--- src/rtl/id_stage_pkg.sv ---
// Shared ISA definitions for the decode stage: widths, opcodes, run state,
// register-writer classification and the ID->EX payload.
package id_stage_pkg;

   localparam int unsigned DW  = 16;
   localparam int unsigned RN  = 8;
   localparam int unsigned OPW = 5;
   localparam int unsigned RW  = 3;

   localparam logic EXEC = 1'b1;

   localparam logic [OPW-1:0] OP_NOP   = 5'd0;
   localparam logic [OPW-1:0] OP_HALT  = 5'd1;
   localparam logic [OPW-1:0] OP_LOAD  = 5'd2;
   localparam logic [OPW-1:0] OP_STORE = 5'd3;
   localparam logic [OPW-1:0] OP_MOVI  = 5'd4;
   localparam logic [OPW-1:0] OP_ADD   = 5'd8;
   localparam logic [OPW-1:0] OP_ADDI  = 5'd9;
   localparam logic [OPW-1:0] OP_ADDC  = 5'd10;
   localparam logic [OPW-1:0] OP_SUB   = 5'd11;
   localparam logic [OPW-1:0] OP_SUBI  = 5'd12;
   localparam logic [OPW-1:0] OP_SUBC  = 5'd13;
   localparam logic [OPW-1:0] OP_CMP   = 5'd14;
   localparam logic [OPW-1:0] OP_AND   = 5'd15;
   localparam logic [OPW-1:0] OP_OR    = 5'd16;
   localparam logic [OPW-1:0] OP_XOR   = 5'd17;
   localparam logic [OPW-1:0] OP_SHL   = 5'd18;
   localparam logic [OPW-1:0] OP_SHR   = 5'd19;
   localparam logic [OPW-1:0] OP_CAL   = 5'd20;
   localparam logic [OPW-1:0] OP_CAR   = 5'd21;
   localparam logic [OPW-1:0] OP_JUMP  = 5'd24;
   localparam logic [OPW-1:0] OP_BZ    = 5'd25;
   localparam logic [OPW-1:0] OP_BNZ   = 5'd26;
   localparam logic [OPW-1:0] OP_BN    = 5'd27;
   localparam logic [OPW-1:0] OP_BNN   = 5'd28;
   localparam logic [OPW-1:0] OP_BC    = 5'd29;
   localparam logic [OPW-1:0] OP_BNC   = 5'd30;

   // Payload registered from ID into EX.
   typedef struct packed {
      logic [DW-1:0] ir;
      logic [DW-1:0] a;
      logic [DW-1:0] b;
      logic [DW-1:0] smdr;
   } id_ex_t;

   // True for instructions that write gr[r1]; also used by fetch hazard logic.
   function automatic logic writes_reg(input logic [OPW-1:0] op);
      case (op)
         OP_ADD, OP_ADDC, OP_SUB, OP_SUBC, OP_AND, OP_OR, OP_XOR,
         OP_SHL, OP_SHR, OP_CAL, OP_CAR, OP_ADDI, OP_SUBI, OP_MOVI,
         OP_LOAD:  writes_reg = 1'b1;
         default:  writes_reg = 1'b0;
      endcase
   endfunction

endpackage

--- src/rtl/id_regfile.sv ---
// 8x16 general register file.
// Ports: clock/reset (async active-low clear); state gates the single write
// port (wr_en/wr_addr/wr_data); two combinational operand read ports
// (rd_addr_a/b -> rd_data_a_c/b_c) and a debug read port (dbg_sel -> dbg_data).
module id_regfile
   import id_stage_pkg::*;
(
   input  logic          clock,
   input  logic          reset,
   input  logic          state,
   input  logic          wr_en,
   input  logic [RW-1:0] wr_addr,
   input  logic [DW-1:0] wr_data,
   input  logic [RW-1:0] rd_addr_a,
   input  logic [RW-1:0] rd_addr_b,
   output logic [DW-1:0] rd_data_a_c,
   output logic [DW-1:0] rd_data_b_c,
   input  logic [RW-1:0] dbg_sel,
   output logic [DW-1:0] dbg_data
);

   logic [DW-1:0] gr [RN];

   // Write port: only while the CPU is executing.
   always_ff @(posedge clock or negedge reset) begin
      if (!reset) begin
         for (int i = 0; i < int'(RN); i++) gr[i] <= '0;
      end else if (state == EXEC && wr_en) begin
         gr[wr_addr] <= wr_data;
      end
   end

   assign rd_data_a_c = gr[rd_addr_a];
   assign rd_data_b_c = gr[rd_addr_b];
   assign dbg_data    = gr[dbg_sel];

endmodule

--- src/rtl/id_stage.sv ---
// Decode / operand-fetch stage: decodes id_ir, reads the register file with
// EX/MEM/WB forwarding and registers ex_ir, reg_A, reg_B, smdr into EX.
// Ports: clock, reset (async active-low), state (advance on EXEC), id_ir,
// jump (flush), ex_ir_fb/alu_out, mem_ir/reg_C, wb_ir/reg_C1 (forward sources,
// WB also writes the register file), dbg_sel/dbg_data (raw register view).
module id_stage
   import id_stage_pkg::*;
(
   input  logic          clock,
   input  logic          reset,
   input  logic          state,
   input  logic [DW-1:0] id_ir,
   input  logic          jump,
   input  logic [DW-1:0] ex_ir_fb,
   input  logic [DW-1:0] alu_out,
   input  logic [DW-1:0] mem_ir,
   input  logic [DW-1:0] reg_C,
   input  logic [DW-1:0] wb_ir,
   input  logic [DW-1:0] reg_C1,
   input  logic [RW-1:0] dbg_sel,
   output logic [DW-1:0] ex_ir,
   output logic [DW-1:0] reg_A,
   output logic [DW-1:0] reg_B,
   output logic [DW-1:0] smdr,
   output logic [DW-1:0] dbg_data
);

   logic [OPW-1:0] op;
   logic [RW-1:0]  r1, r2, r3;
   logic [RW-1:0]  addr_a, addr_b;
   logic [DW-1:0]  gr_a_c, gr_b_c, src_a_c, src_b_c;
   logic           wb_wr;
   id_ex_t         nxt, q;
   logic           unused_ir_bits;

   assign op = id_ir[15:11];
   assign r1 = id_ir[10:8];
   assign r2 = id_ir[6:4];
   assign r3 = id_ir[2:0];

   assign wb_wr = writes_reg(wb_ir[15:11]);

   // Only the opcode and r1 of downstream instructions matter here.
   assign unused_ir_bits = ^{ex_ir_fb[7:0], mem_ir[7:0], wb_ir[7:0]};

   // Port A reads r1 for ADDI/SUBI/branches, else r2; port B reads r3 for
   // R-type ALU ops, else r1 (STORE data).
   always_comb begin
      addr_a = r2;
      addr_b = r1;
      case (op)
         OP_ADDI, OP_SUBI, OP_BZ, OP_BNZ, OP_BN, OP_BNN, OP_BC, OP_BNC:
            addr_a = r1;
         OP_ADD, OP_ADDC, OP_SUB, OP_SUBC, OP_CMP, OP_AND, OP_OR, OP_XOR:
            addr_b = r3;
         default: ;
      endcase
   end

   id_regfile u_regfile (
      .clock       (clock),
      .reset       (reset),
      .state       (state),
      .wr_en       (wb_wr),
      .wr_addr     (wb_ir[10:8]),
      .wr_data     (reg_C1),
      .rd_addr_a   (addr_a),
      .rd_addr_b   (addr_b),
      .rd_data_a_c (gr_a_c),
      .rd_data_b_c (gr_b_c),
      .dbg_sel     (dbg_sel),
      .dbg_data    (dbg_data)
   );

   // Youngest writer wins; an EX-stage LOAD has no data yet and is skipped.
   function automatic logic [DW-1:0] fwd(
      input logic [RW-1:0] n,    input logic [DW-1:0] gv,
      input logic [DW-1:0] exi,  input logic [DW-1:0] exd,
      input logic [DW-1:0] memi, input logic [DW-1:0] memd,
      input logic [DW-1:0] wbi,  input logic [DW-1:0] wbd);
      if (writes_reg(exi[15:11]) && exi[15:11] != OP_LOAD && exi[10:8] == n)
         fwd = exd;
      else if (writes_reg(memi[15:11]) && memi[10:8] == n)
         fwd = memd;
      else if (writes_reg(wbi[15:11]) && wbi[10:8] == n)
         fwd = wbd;
      else
         fwd = gv;
   endfunction

   assign src_a_c = fwd(addr_a, gr_a_c, ex_ir_fb, alu_out, mem_ir, reg_C, wb_ir, reg_C1);
   assign src_b_c = fwd(addr_b, gr_b_c, ex_ir_fb, alu_out, mem_ir, reg_C, wb_ir, reg_C1);

   // Operand selection by opcode class.
   always_comb begin
      nxt    = '0;
      nxt.ir = id_ir;
      case (op)
         OP_ADD, OP_ADDC, OP_SUB, OP_SUBC, OP_CMP, OP_AND, OP_OR, OP_XOR: begin
            nxt.a = src_a_c;
            nxt.b = src_b_c;
         end
         OP_SHL, OP_SHR, OP_CAL, OP_CAR, OP_LOAD: begin
            nxt.a = src_a_c;
            nxt.b = DW'({12'b0, id_ir[3:0]});
         end
         OP_STORE: begin
            nxt.a    = src_a_c;
            nxt.b    = DW'({12'b0, id_ir[3:0]});
            nxt.smdr = src_b_c;
         end
         OP_ADDI, OP_SUBI, OP_BZ, OP_BNZ, OP_BN, OP_BNN, OP_BC, OP_BNC: begin
            nxt.a = src_a_c;
            nxt.b = DW'({8'b0, id_ir[7:0]});
         end
         OP_MOVI:
            nxt.b = DW'({8'b0, id_ir[7:0]});
         default: ;
      endcase
   end

   // ID/EX pipeline register; flush beats a normal load.
   always_ff @(posedge clock or negedge reset) begin
      if (!reset)
         q <= '0;
      else if (state == EXEC)
         q <= jump ? '0 : nxt;
   end

   assign ex_ir = q.ir;
   assign reg_A = q.a;
   assign reg_B = q.b;
   assign smdr  = q.smdr;

endmodule

--- config.mk ---
export PLATFORM = ihp-sg13g2
export DESIGN_NAME = id_stage
export DESIGN_NICKNAME = d
export VERILOG_FILES = /design/src/rtl/id_stage_pkg.sv /design/src/rtl/id_regfile.sv /design/src/rtl/id_stage.sv
export SDC_FILE = /design/constraint.sdc
export NUM_CORES = 1
export LEC_CHECK = 0
export ABC_AREA = 1
export CAP_MARGIN = 15
export CORE_MARGIN = 22
export CORE_UTILIZATION = 55
export CTS_CLUSTER_DIAMETER = 50
export CTS_CLUSTER_SIZE = 7
export DETAILED_ROUTE_END_ITERATION = 12
export DONT_BUFFER_PORTS = 1
export GPL_TIMING_DRIVEN = 0
export HOLD_SLACK_MARGIN = 0.08
export MAX_ROUTING_LAYER = Metal4
export PLACE_DENSITY = 0.83
export SYNTH_ARGS = -nofsm -noshare
export SYNTH_HDL_FRONTEND = slang
export SYNTH_HIERARCHICAL = 1
export SYNTH_SLANG_ARGS = --single-unit
--- constraint.sdc ---
create_clock -name clock -period 3.3 [get_ports clock]
set_input_delay 0.165 -clock clock [delete_from_list [all_inputs] [get_ports clock]]
set_output_delay 0.165 -clock clock [all_outputs]
set_load 0.01 [all_outputs]
==> results by group, run 1 <==
Worst setup path
  • Crit end category: register
  • Crit path launch type: primary input
  • Max incr delay on CP: roughly 420 ps
  • Worst path bufs/invs: 11
  • CP top delay family: buffers and inverters
  • Cell mode on critical path: nand2_1
  • Slowest CP cell: dlygate4sd3_1
  • CP Max Fanout: 8
  • Worst Path Required: 3560 ps
  • CP arrival: between 3000 and 4000 ps
  • Reg2Reg Setup Slack: 1750 ps
  • Crit path kind: in2reg

Routing
  • Metal4 wire length: 11100 um
  • Total wire length: 83500 um
  • Vias per inst: about 6.9
  • 1st-pass router iterations: 8
  • Metal2 WL: 32800 um
  • Post-route ant nets: 0
  • Initial DRC Count: around 2100
  • DRC violations left: 0
  • Metal3 wire length: ~40000 um
  • Vias: approximately 17000
  • Routed WL per cell: about 35 um

Synthesis
  • Netlist cell types: 31
  • Mapped cell area: 25400 um^2
  • Syn Nets: roughly 2300
  • Warnings, synthesis: 4
  • Post-Syn Instances: 2161
  • Seq cells post-synth: 192
  • Syn_area_per_cell: 11.8 um^2
  • Sequential area share after synthesis: 0.370

Power and ir drop
  • Design Power: roughly 8 mW
  • Static Leakage: 1200 nW
  • Peak supply drop: 12.0 mV
  • Clk network pwr share: 0.281
  • Sequential share of power: 0.489
  • PD cells: around 270 nW/um^2
  • NetSw: between 2 and 2.5 mW
  • Power Internal: 5.77 mW
  • Combinational share of power: 0.229
  • Switching share of power: 0.273

Final layout
  • Nets: 2525
  • Fillers: 2408
  • Commonest non-fill, non-tap cell in the layout: nand2_1
  • Area grow syn2layout: 13.9%
  • Diode count: 0
  • Most frequent cells in the layout: nand2_1, nand3_1, inv_1
  • Storage element area: 9410 um^2
  • Fin area: a little under 30000 um^2
  • Footprint of the multi-input gates: 13100 um^2
  • Share of layout cells above drive strength 1: 0.0882

GRT
  • Vias in the first global route: 15454
  • Largest net degree at the start of global routing: 152
  • Wire length of the first global-routing pass: between 100000 and 150000 um
  • Gr usage total: 0.225
  • Initial antenna violation count: 0
  • GR Overflow Total: 0

Timing
  • Worst Skew: 8.44 ps
  • Worst-Margin Slew: 430 ps
  • Max-fanout violation count: 1
  • RSZ-0062 raised after global routing: no
  • Max transition margin: 0.829
  • Min Tclk post-route: 3150 ps
  • Final-report hold violation count: 20
  • Final TNS setup: 0 ps
  • Final setup vio count: 0
  • Slew Limit Fails: 0
  • Hold slack final: -50.2 ps
  • Fmax: 318 MHz
  • Final period util: 0.953

Clocking
  • Max Buffers Root-to-Sink: 3
  • H-tree Lvls: 5
  • Reg clk slew, reported paths: about 30 ps
  • Clock Latency Late Sink: between 300 and 400 ps
  • Clk sink count: between 150 and 200
  • CTS root buffer: buf_8
  • Post-CTS Setup Repair Bufs: 0
  • TritonCTS clock tree: built
  • CTS Buf Count: 49

Status
  • Status: finished with violations
  • Failing checks: negative hold slack, max-fanout violations

Hold path
  • Hold Crit Class: in2async

Place
  • Placed wire-length estimate: 64100 um
  • Port bufs: 0
  • GP Congestion: 0.731
  • Placement Cell Area: approximately 26000 um^2

Run
  • Max-cap violations: 0

Floorplan
  • Total core area: about 45000 um^2
  • # Taps: 0
  • Die Y: 259 um
  • Cell row count: 56
  • Top Ports: 199
  • Die area: 67100 um^2
  • Starting Density: 0.560
  • Die Width: 259 um
-- per-stage QoR --
| step | worst slack (ps) | cells | utilization | hold slack (ps) |
|---|---|---|---|---|
| 4_1_cts | 275 | 2394 | 0.635 | 81.4 |
| 3_3_place_gp | 1300 | 2161 | 0.560 | 277 |
| 6_report | 154 | 2404 | 0.637 | -50.2 |
| 3_5_place_dp | 630 | 2279 | 0.578 | 280 |
| 5_1_grt | 58.0 | 2404 | 0.637 | 85.5 |
| 2_1_floorplan | 1720 | 2161 | - | 262 |
-- power groups by stage --
| stage | combinational (mW) | sequential, mW | clock [mW] |
|---|---|---|---|
| after floorplan | 1.14 | 3.84 | 0 |
| after global placement | 1.50 | 3.90 | 0 |
| after detailed placement | 1.64 | 3.90 | 0 |
| after CTS | 1.71 | 3.88 | 2.21 |
| after global routing | 1.96 | 3.91 | 2.30 |
| final | 1.82 | 3.88 | 2.23 |
-- area by class of cell --
class                           count  area share
Multi-Input combinational cell   1616       0.451
Timing Repair Buffer              194      0.0703
Sequential cell                   192       0.325
Clock buffer                       49      0.0520
Buffer                            128      0.0583
Inverter                          225      0.0434
-- path summary, 6_finish.rpt --
kind                                endpoint  cells past startpoint              start
min in group clock          u_regfile/gr[64]                      4          wb_ir[10]
setup / recovery                   reg_A[13]                     27          id_ir[13]
max in group asynchronous           ex_ir[2]                      4              reset
hold / removal                      ex_ir[5]                      0              reset
hold reg to reg            u_regfile/gr[123]                      2  u_regfile/gr[123]
setup reg to reg                    reg_B[1]                     13    u_regfile/gr[1]
-- sequential cells by signal, summed over array words and instances (netlist names) --
signal	count
u_regfile/gr	128
ex_ir	16
reg_A	16
reg_B	16
smdr	16
-- kinds of logic after synthesis --
| family | Yosys count | synth area share |
|---|---|---|
| AO/OA/AOI/OAI | 237 | 0.0862 |
| flip-flops | 192 | 0.370 |
| multiplexers | 3 | 0.00214 |
| buffers and inverters | 353 | 0.116 |
| AND/OR/NAND/NOR | 1368 | 0.421 |
| XOR/XNOR | 8 | 0.00457 |
-- timing repair --
item,CTS,global route
hold buffers,66,3
hold endpoints to repair,119,2
gates resized for setup,0,1
setup endpoints to repair,0,1
-- layer usage --
| metal | part of all wire | vias up | GRT usage |
|---|---|---|---|
| Metal5 | 0 | - | - |
| Metal1 | - | 7351 | - |
| Metal4 | 0.13 | 0 | 0.0135 |
| Metal2 | 0.39 | 7662 | 0.370 |
| Metal3 | 0.47 | 1654 | 0.276 |
-- synthesized netlist by cell type --
master	number	area share
a21oi_1	40	0.014
a22oi_1	5	0.0021
mux2_1	3	0.0021
xor2_1	2	0.0011
nand3_1	227	0.081
buf_8	28	0.026
dfrbpq_1	192	0.37
nand2_2	18	0.0077
nor4_2	1	0.00086
xnor2_1	6	0.0034
buf_16	1	0.0018
nand3b_1	3	0.0015
nor2_1	89	0.025
a21o_1	6	0.0030
nand2_1	931	0.27
inv_2	9	0.0026
buf_4	21	0.012
nor2b_2	2	0.0010
inv_4	3	0.0013
a221oi_1	2	0.0011
nor4_1	1	0.00043
nor2_2	6	0.0026
buf_1	16	0.0046
nand2b_1	10	0.0036
nor3_2	1	0.00064
buf_2	62	0.022
nand2b_2	10	0.0057
nor2b_1	65	0.023
o21ai_1	184	0.066
inv_1	213	0.046
nor3_1	4	0.0014
Note: power is estimated with default switching activity, not from simulation.
==> run 2: changes to the inputs <==
Settings changed: CTS_BUF_LIST set to sg13g2_buf_4 sg13g2_buf_8.
==> run 2 against run 1 <==
Effect of this change:
- the run ends with max-fanout violations unresolved
- clock-buffer cell count did not move
- wire length down 2.9%
- die area unchanged
- global-route usage fell by 0.53 points
- sequential cell count is the same
- via count decreased by 3.0%
- combinational power fell by 3%
- clock skew up 1.3 ps
- utilization decreased by 1.7 points
- register-to-register slack better by 60 ps
- critical path depth unchanged
- cell count fell by 1.2%
==> results by group, run 2 (synthesized netlist as in run 1, its figures left out) <==
Routing
  • Metal3 wire length: 38800 um
  • Post-route ant nets: 0
  • Total wire length: about 80000 um
  • Metal4 wire length: about 9000 um
  • Top sig layer: Metal4
  • Vias per inst: roughly 7
  • Initial DRC Count: 1814
  • Vias: 16171
  • 1st-pass router iterations: 7
  • Metal2 WL: 33000 um
  • DRC violations left: 0
  • Routed WL per cell: ~34 um

Run
  • Max-cap violations: 0

Clocking
  • CTS Buf Count: 49
  • TritonCTS clock tree: built
  • Clk sink count: 192
  • Reg clk slew, reported paths: 30 ps
  • CTS root buffer: buf_8
  • H-tree Lvls: 5
  • Post-CTS Setup Repair Bufs: 0
  • Hold_buf cts: 44
  • Max Buffers Root-to-Sink: 3
  • Clock Latency Late Sink: 320 ps
  • Post-CTS Resized: 0

Timing
  • Final setup vio count: 0
  • Worst Skew: 9.73 ps
  • Max transition margin: 0.821
  • RSZ-0062 raised after global routing: no
  • Hold slack final: 3.52 ps
  • Final TNS setup: 0 ps
  • Min Tclk post-route: 3150 ps
  • Max-fanout violation count: 1
  • Fmax: 318 MHz
  • Worst-Margin Slew: 449 ps
  • Final-report hold violation count: 0
  • Final period util: 0.954
  • Slew Limit Fails: 0

Final layout
  • Final Util: 0.620
  • Commonest non-fill, non-tap cell in the layout: nand2_1
  • Nets: 2495
  • Share of layout cells above drive strength 1: 0.0889
  • Fin cells: 2374
  • Area grow syn2layout: 10.9%
  • Biggest register: u_regfile/gr
  • Diode count: 0
  • Fin area: 28200 um^2
  • Most frequent cells in the layout: nand2_1, nand3_1, inv_1
  • Max FFs per register: 128

GRT
  • Initial antenna violation count: 0
  • Wire length of the first global-routing pass: 118000 um
  • Gr usage total: 0.219
  • Vias in the first global route: 15286
  • Largest net degree at the start of global routing: 191
  • GR Overflow Total: 0

Floorplan
  • Total core area: 45400 um^2
  • Top Ports: slightly below 200
  • Cell row count: 56
  • # Taps: 0
  • Die Y: 259 um
  • Starting Density: 0.560
  • Die area: 67100 um^2
  • Die Width: 259 um

Worst setup path
  • R2R depth: 12
  • Reg2Reg Setup Slack: 1810 ps
  • Crit end category: register
  • Crit path launch type: primary input
  • Worst Path Required: approximately 3500 ps
  • CP Max Fanout: 8
  • Crit path kind: in2reg
  • CP arrival: 3340 ps

Place
  • Placed wire-length estimate: 64100 um
  • Post-placement cell count: 2279
  • GP Congestion: 0.731
  • Port bufs: 0
  • Placement Cell Area: 26300 um^2

Power and ir drop
  • PD cells: 265 nW/um^2
  • Static Leakage: roughly 1200 nW
  • Peak supply drop: about 11 mV

Status
  • Status: finished with violations
  • Failing checks: max-fanout violations

Hold path
  • Hold Crit Class: in2async
## run 2: cell types whose count changed in the layout (fill, tap and decap cells not counted)
cell | previous run | this run
dlygate4sd3_1 | 69 | 46
buf_16 | 17 | 1
buf_8 | 61 | 77
buf_1 | 140 | 134
buf_2 | 63 | 62
## run 2: report_power, final
part	switching, mW	internal [mW]
registers	0.185	3.70
logic	1.16	0.609
clock network	0.730	1.09
## run 2: metal layers
layer | global-route usage | vias to the layer above
Metal1 | - | 7295
Metal4 | 0.0132 | 0
Metal5 | - | -
Metal2 | 0.357 | 7463
Metal3 | 0.273 | 1413
## run 2: worst max-delay path, cell delays in order
cell and delay [ps]:
dlygate4sd3_1 400, inv_4 50, nand3_1 80, o21ai_1 60, o21ai_1 80, nand2_2 80, nand2_1 70, o21ai_1 50
buf_2 140, buf_8 90, buf_1 180, inv_2 90, buf_8 100, buf_1 240, buf_8 160, buf_1 180
nand2_1 90, nand3_1 140, nand2_1 60, nand2_1 70, nand2_1 70, nand2b_2 90, nand3_1 80, nand2_1 60
nand2_1 50, dlygate4sd3_1 380, nand2_1 30
## run 2: final cells by class
cell class,count,area [um^2]
Buffer,128,1690
Fill cell,2491,17200
Sequential cell,192,9410
Multi-Input combinational cell,1616,13100
Clock buffer,49,1160
Timing Repair Buffer,164,1610
Inverter,225,1260
## run 2: final timing paths
path | from | endpoint
max in group asynchronous | reset | ex_ir[13]
min in group clock | id_ir[1] | ex_ir[1]
min reg2reg | u_regfile/gr[123] | u_regfile/gr[123]
max reg2reg | u_regfile/gr[22] | reg_A[6]
min | reset | ex_ir[4]
max | id_ir[13] | reg_A[13]
## run 2: metrics by stage
| step | setup WS (ps) | power (mW) |
|---|---|---|
| global placement | 1300 | 5.40 |
| global route | 11.5 | 7.71 |
| detailed placement | 630 | 5.53 |
| CTS | 286 | 7.35 |
| finish | 153 | 7.47 |
| floorplan | 1720 | 4.98 |
==> run 3: changes to the inputs <==
Settings changed: CTS_CLUSTER_SIZE 7 to 5.
Clock period 3.3 ns to 3.5 ns, I/O delays scaled along.
==> run 3 against run 2 <==
Effect of this change:
- the run still ends with max-fanout violations unresolved
- first-iteration DRC count is 7.1% lower
- power is 5.9% lower
- design area is 0.46% lower
- critical path depth stayed put
- cell count down 0.34%
- worst setup slack better by 280 ps
- highest routed layer unchanged
- utilization fell by 0.29 points
==> results by group, run 3 (synthesized netlist as in run 1, its figures left out) <==
Final layout
  • Biggest register: u_regfile/gr
  • Commonest non-fill, non-tap cell in the layout: nand2_1
  • Fin area: 28000 um^2
  • Area grow syn2layout: 10.4%
  • Nets: 2487
  • Max FFs per register: 128
  • Fin cells: ~2400
  • Fillers: 2505
  • Diode count: 0
  • Final Util: 0.617
  • Most frequent cells in the layout: nand2_1, nand3_1, inv_1
  • Share of layout cells above drive strength 1: 0.0892

Clocking
  • Max Buffers Root-to-Sink: 3
  • CTS root buffer: buf_8
  • H-tree Lvls: 5
  • CTS Buf Count: roughly 50
  • Reg clk slew, reported paths: 30 ps
  • Clk sink count: 192
  • Clock Latency Late Sink: about 320 ps
  • TritonCTS clock tree: built

Timing
  • Worst Skew: 7.00 ps
  • Min Tclk post-route: 3070 ps
  • Final period util: 0.878
  • Final-report hold violation count: 0
  • Worst-Margin Slew: around 460 ps
  • Final TNS setup: 0 ps
  • Fmax: 326 MHz
  • Max transition margin: 0.815
  • Final WS setup: 429 ps
  • Slew Limit Fails: 0
  • Hold slack final: ~17 ps
  • RSZ-0062 raised after global routing: no
  • Final setup vio count: 0
  • Max-fanout violation count: 2

Worst setup path
  • Crit path launch type: primary input
  • RR Startpoint: u_regfile/gr[69]
  • Worst Path Required: 3700 ps
  • CP startpoint: id_ir[13]
  • Cell mode on critical path: nand2_1
  • Max incr delay on CP: 390 ps
  • CP arrival: 3270 ps
  • R2R depth: 12
  • Reg2Reg Setup Slack: 2020 ps
  • CP Max Fanout: 8
  • Reg-to-Reg End: reg_A[5]
  • CP top delay family: buffers and inverters
  • Slowest CP cell: dlygate4sd3_1
  • Crit end category: register
  • Critical Path Stages: 27
  • CP endpoint: reg_A[11]
  • Worst path bufs/invs: 11
  • Crit path kind: in2reg

Routing
  • Metal3 wire length: 38800 um
  • 1st-pass router iterations: 6
  • DRC violations left: 0
  • Metal2 WL: 32600 um
  • Total wire length: 80500 um
  • Metal4 wire length: between 9000 and 10000 um
  • Vias per inst: 6.79
  • Routed WL per cell: approximately 34 um
  • Vias: 16062
  • Initial DRC Count: 1685
  • Post-route ant nets: 0

GRT
  • GR Overflow Total: 0
  • Initial antenna violation count: 0
  • Wire length of the first global-routing pass: 118000 um
  • Gr usage total: 0.218
  • Vias in the first global route: approximately 15000
  • Largest net degree at the start of global routing: 193

Place
  • Post-placement cell count: roughly 2300
  • GP Congestion: 0.731
  • Dpl ws: 820 ps
  • Placed wire-length estimate: 64100 um
  • Placement Cell Area: 26300 um^2
  • Port bufs: 0

Floorplan
  • # Taps: 0
  • Total core area: 45400 um^2
  • Top Ports: 199
  • Starting Density: 0.560
  • Cell row count: 56
  • Die Y: 259 um
  • Die area: 67100 um^2
  • Die Width: 259 um

Status
  • Failing checks: max-fanout violations
  • Status: finished with violations

Power and ir drop
  • PD cells: 251 nW/um^2
  • Design Power: 7.03 mW
  • Static Leakage: 1230 nW
  • Peak supply drop: 10.0 mV

Hold path
  • Hold Crit Class: in2async

Run
  • Max-cap violations: 0
[run 3: changes by cell type in the layout (fill, tap and decap cells not counted), sizes merged]
cell,before,now
dlygate4sd3,46,38
[run 3: worst reg2reg max path, stage by stage, from the launching register on]
cell	delay, ps
dfrbpq_1	210
nor2_1	60
nor2b_1	60
nand2_1	80
nand2_1	70
nand2_1	90
nand2_1	80
nand2b_1	80
nand3_1	100
nand2_1	50
nand2_1	50
dlygate4sd3_1	390
nand2_1	50
[run 3: layout make-up]
cell class              instances  area, um^2  area share
flip-flops and latches        192        9410       0.335
repair buffers                156        1480      0.0527
clock buffers                  49        1160      0.0412
plain buffers                 128        1690      0.0602
multi-input cells            1616       13100       0.466
inverters                     225        1260      0.0448
[run 3: timing repair]
item / in CTS / in global routing
hold endpoints to repair: 42 / 12
hold buffers: 34 / 4
resized for setup: 0 / 0
setup buffers: 0 / 0
[run 3: worst min-delay path by stage]
stage	startpoint	endpoint	slack, ps	cells past startpoint
2_1_floorplan	reset	ex_ir[0]	270	0
3_3_place_gp	u_regfile/gr[94]	u_regfile/gr[94]	280	2
3_5_place_dp	u_regfile/gr[5]	u_regfile/gr[5]	280	2
4_1_cts	reset	ex_ir[13]	80	0
5_1_grt	alu_out[10]	reg_A[10]	80	4
6_report	reset	reg_B[1]	20	0
[run 3: report_power, final]
part	internal [mW]	switching, mW
clock	1.03	0.686
sequential	3.49	0.175
combinational	0.569	1.09
total	5.08	1.95
[run 3: metal layers]
| layer | share of wire | up-vias | track usage |
|---|---|---|---|
| Metal1 | - | 7266 | - |
| Metal2 | 0.40 | 7456 | 0.353 |
| Metal3 | 0.48 | 1340 | 0.273 |
| Metal4 | 0.11 | 0 | 0.0133 |
| Metal5 | 0 | - | - |
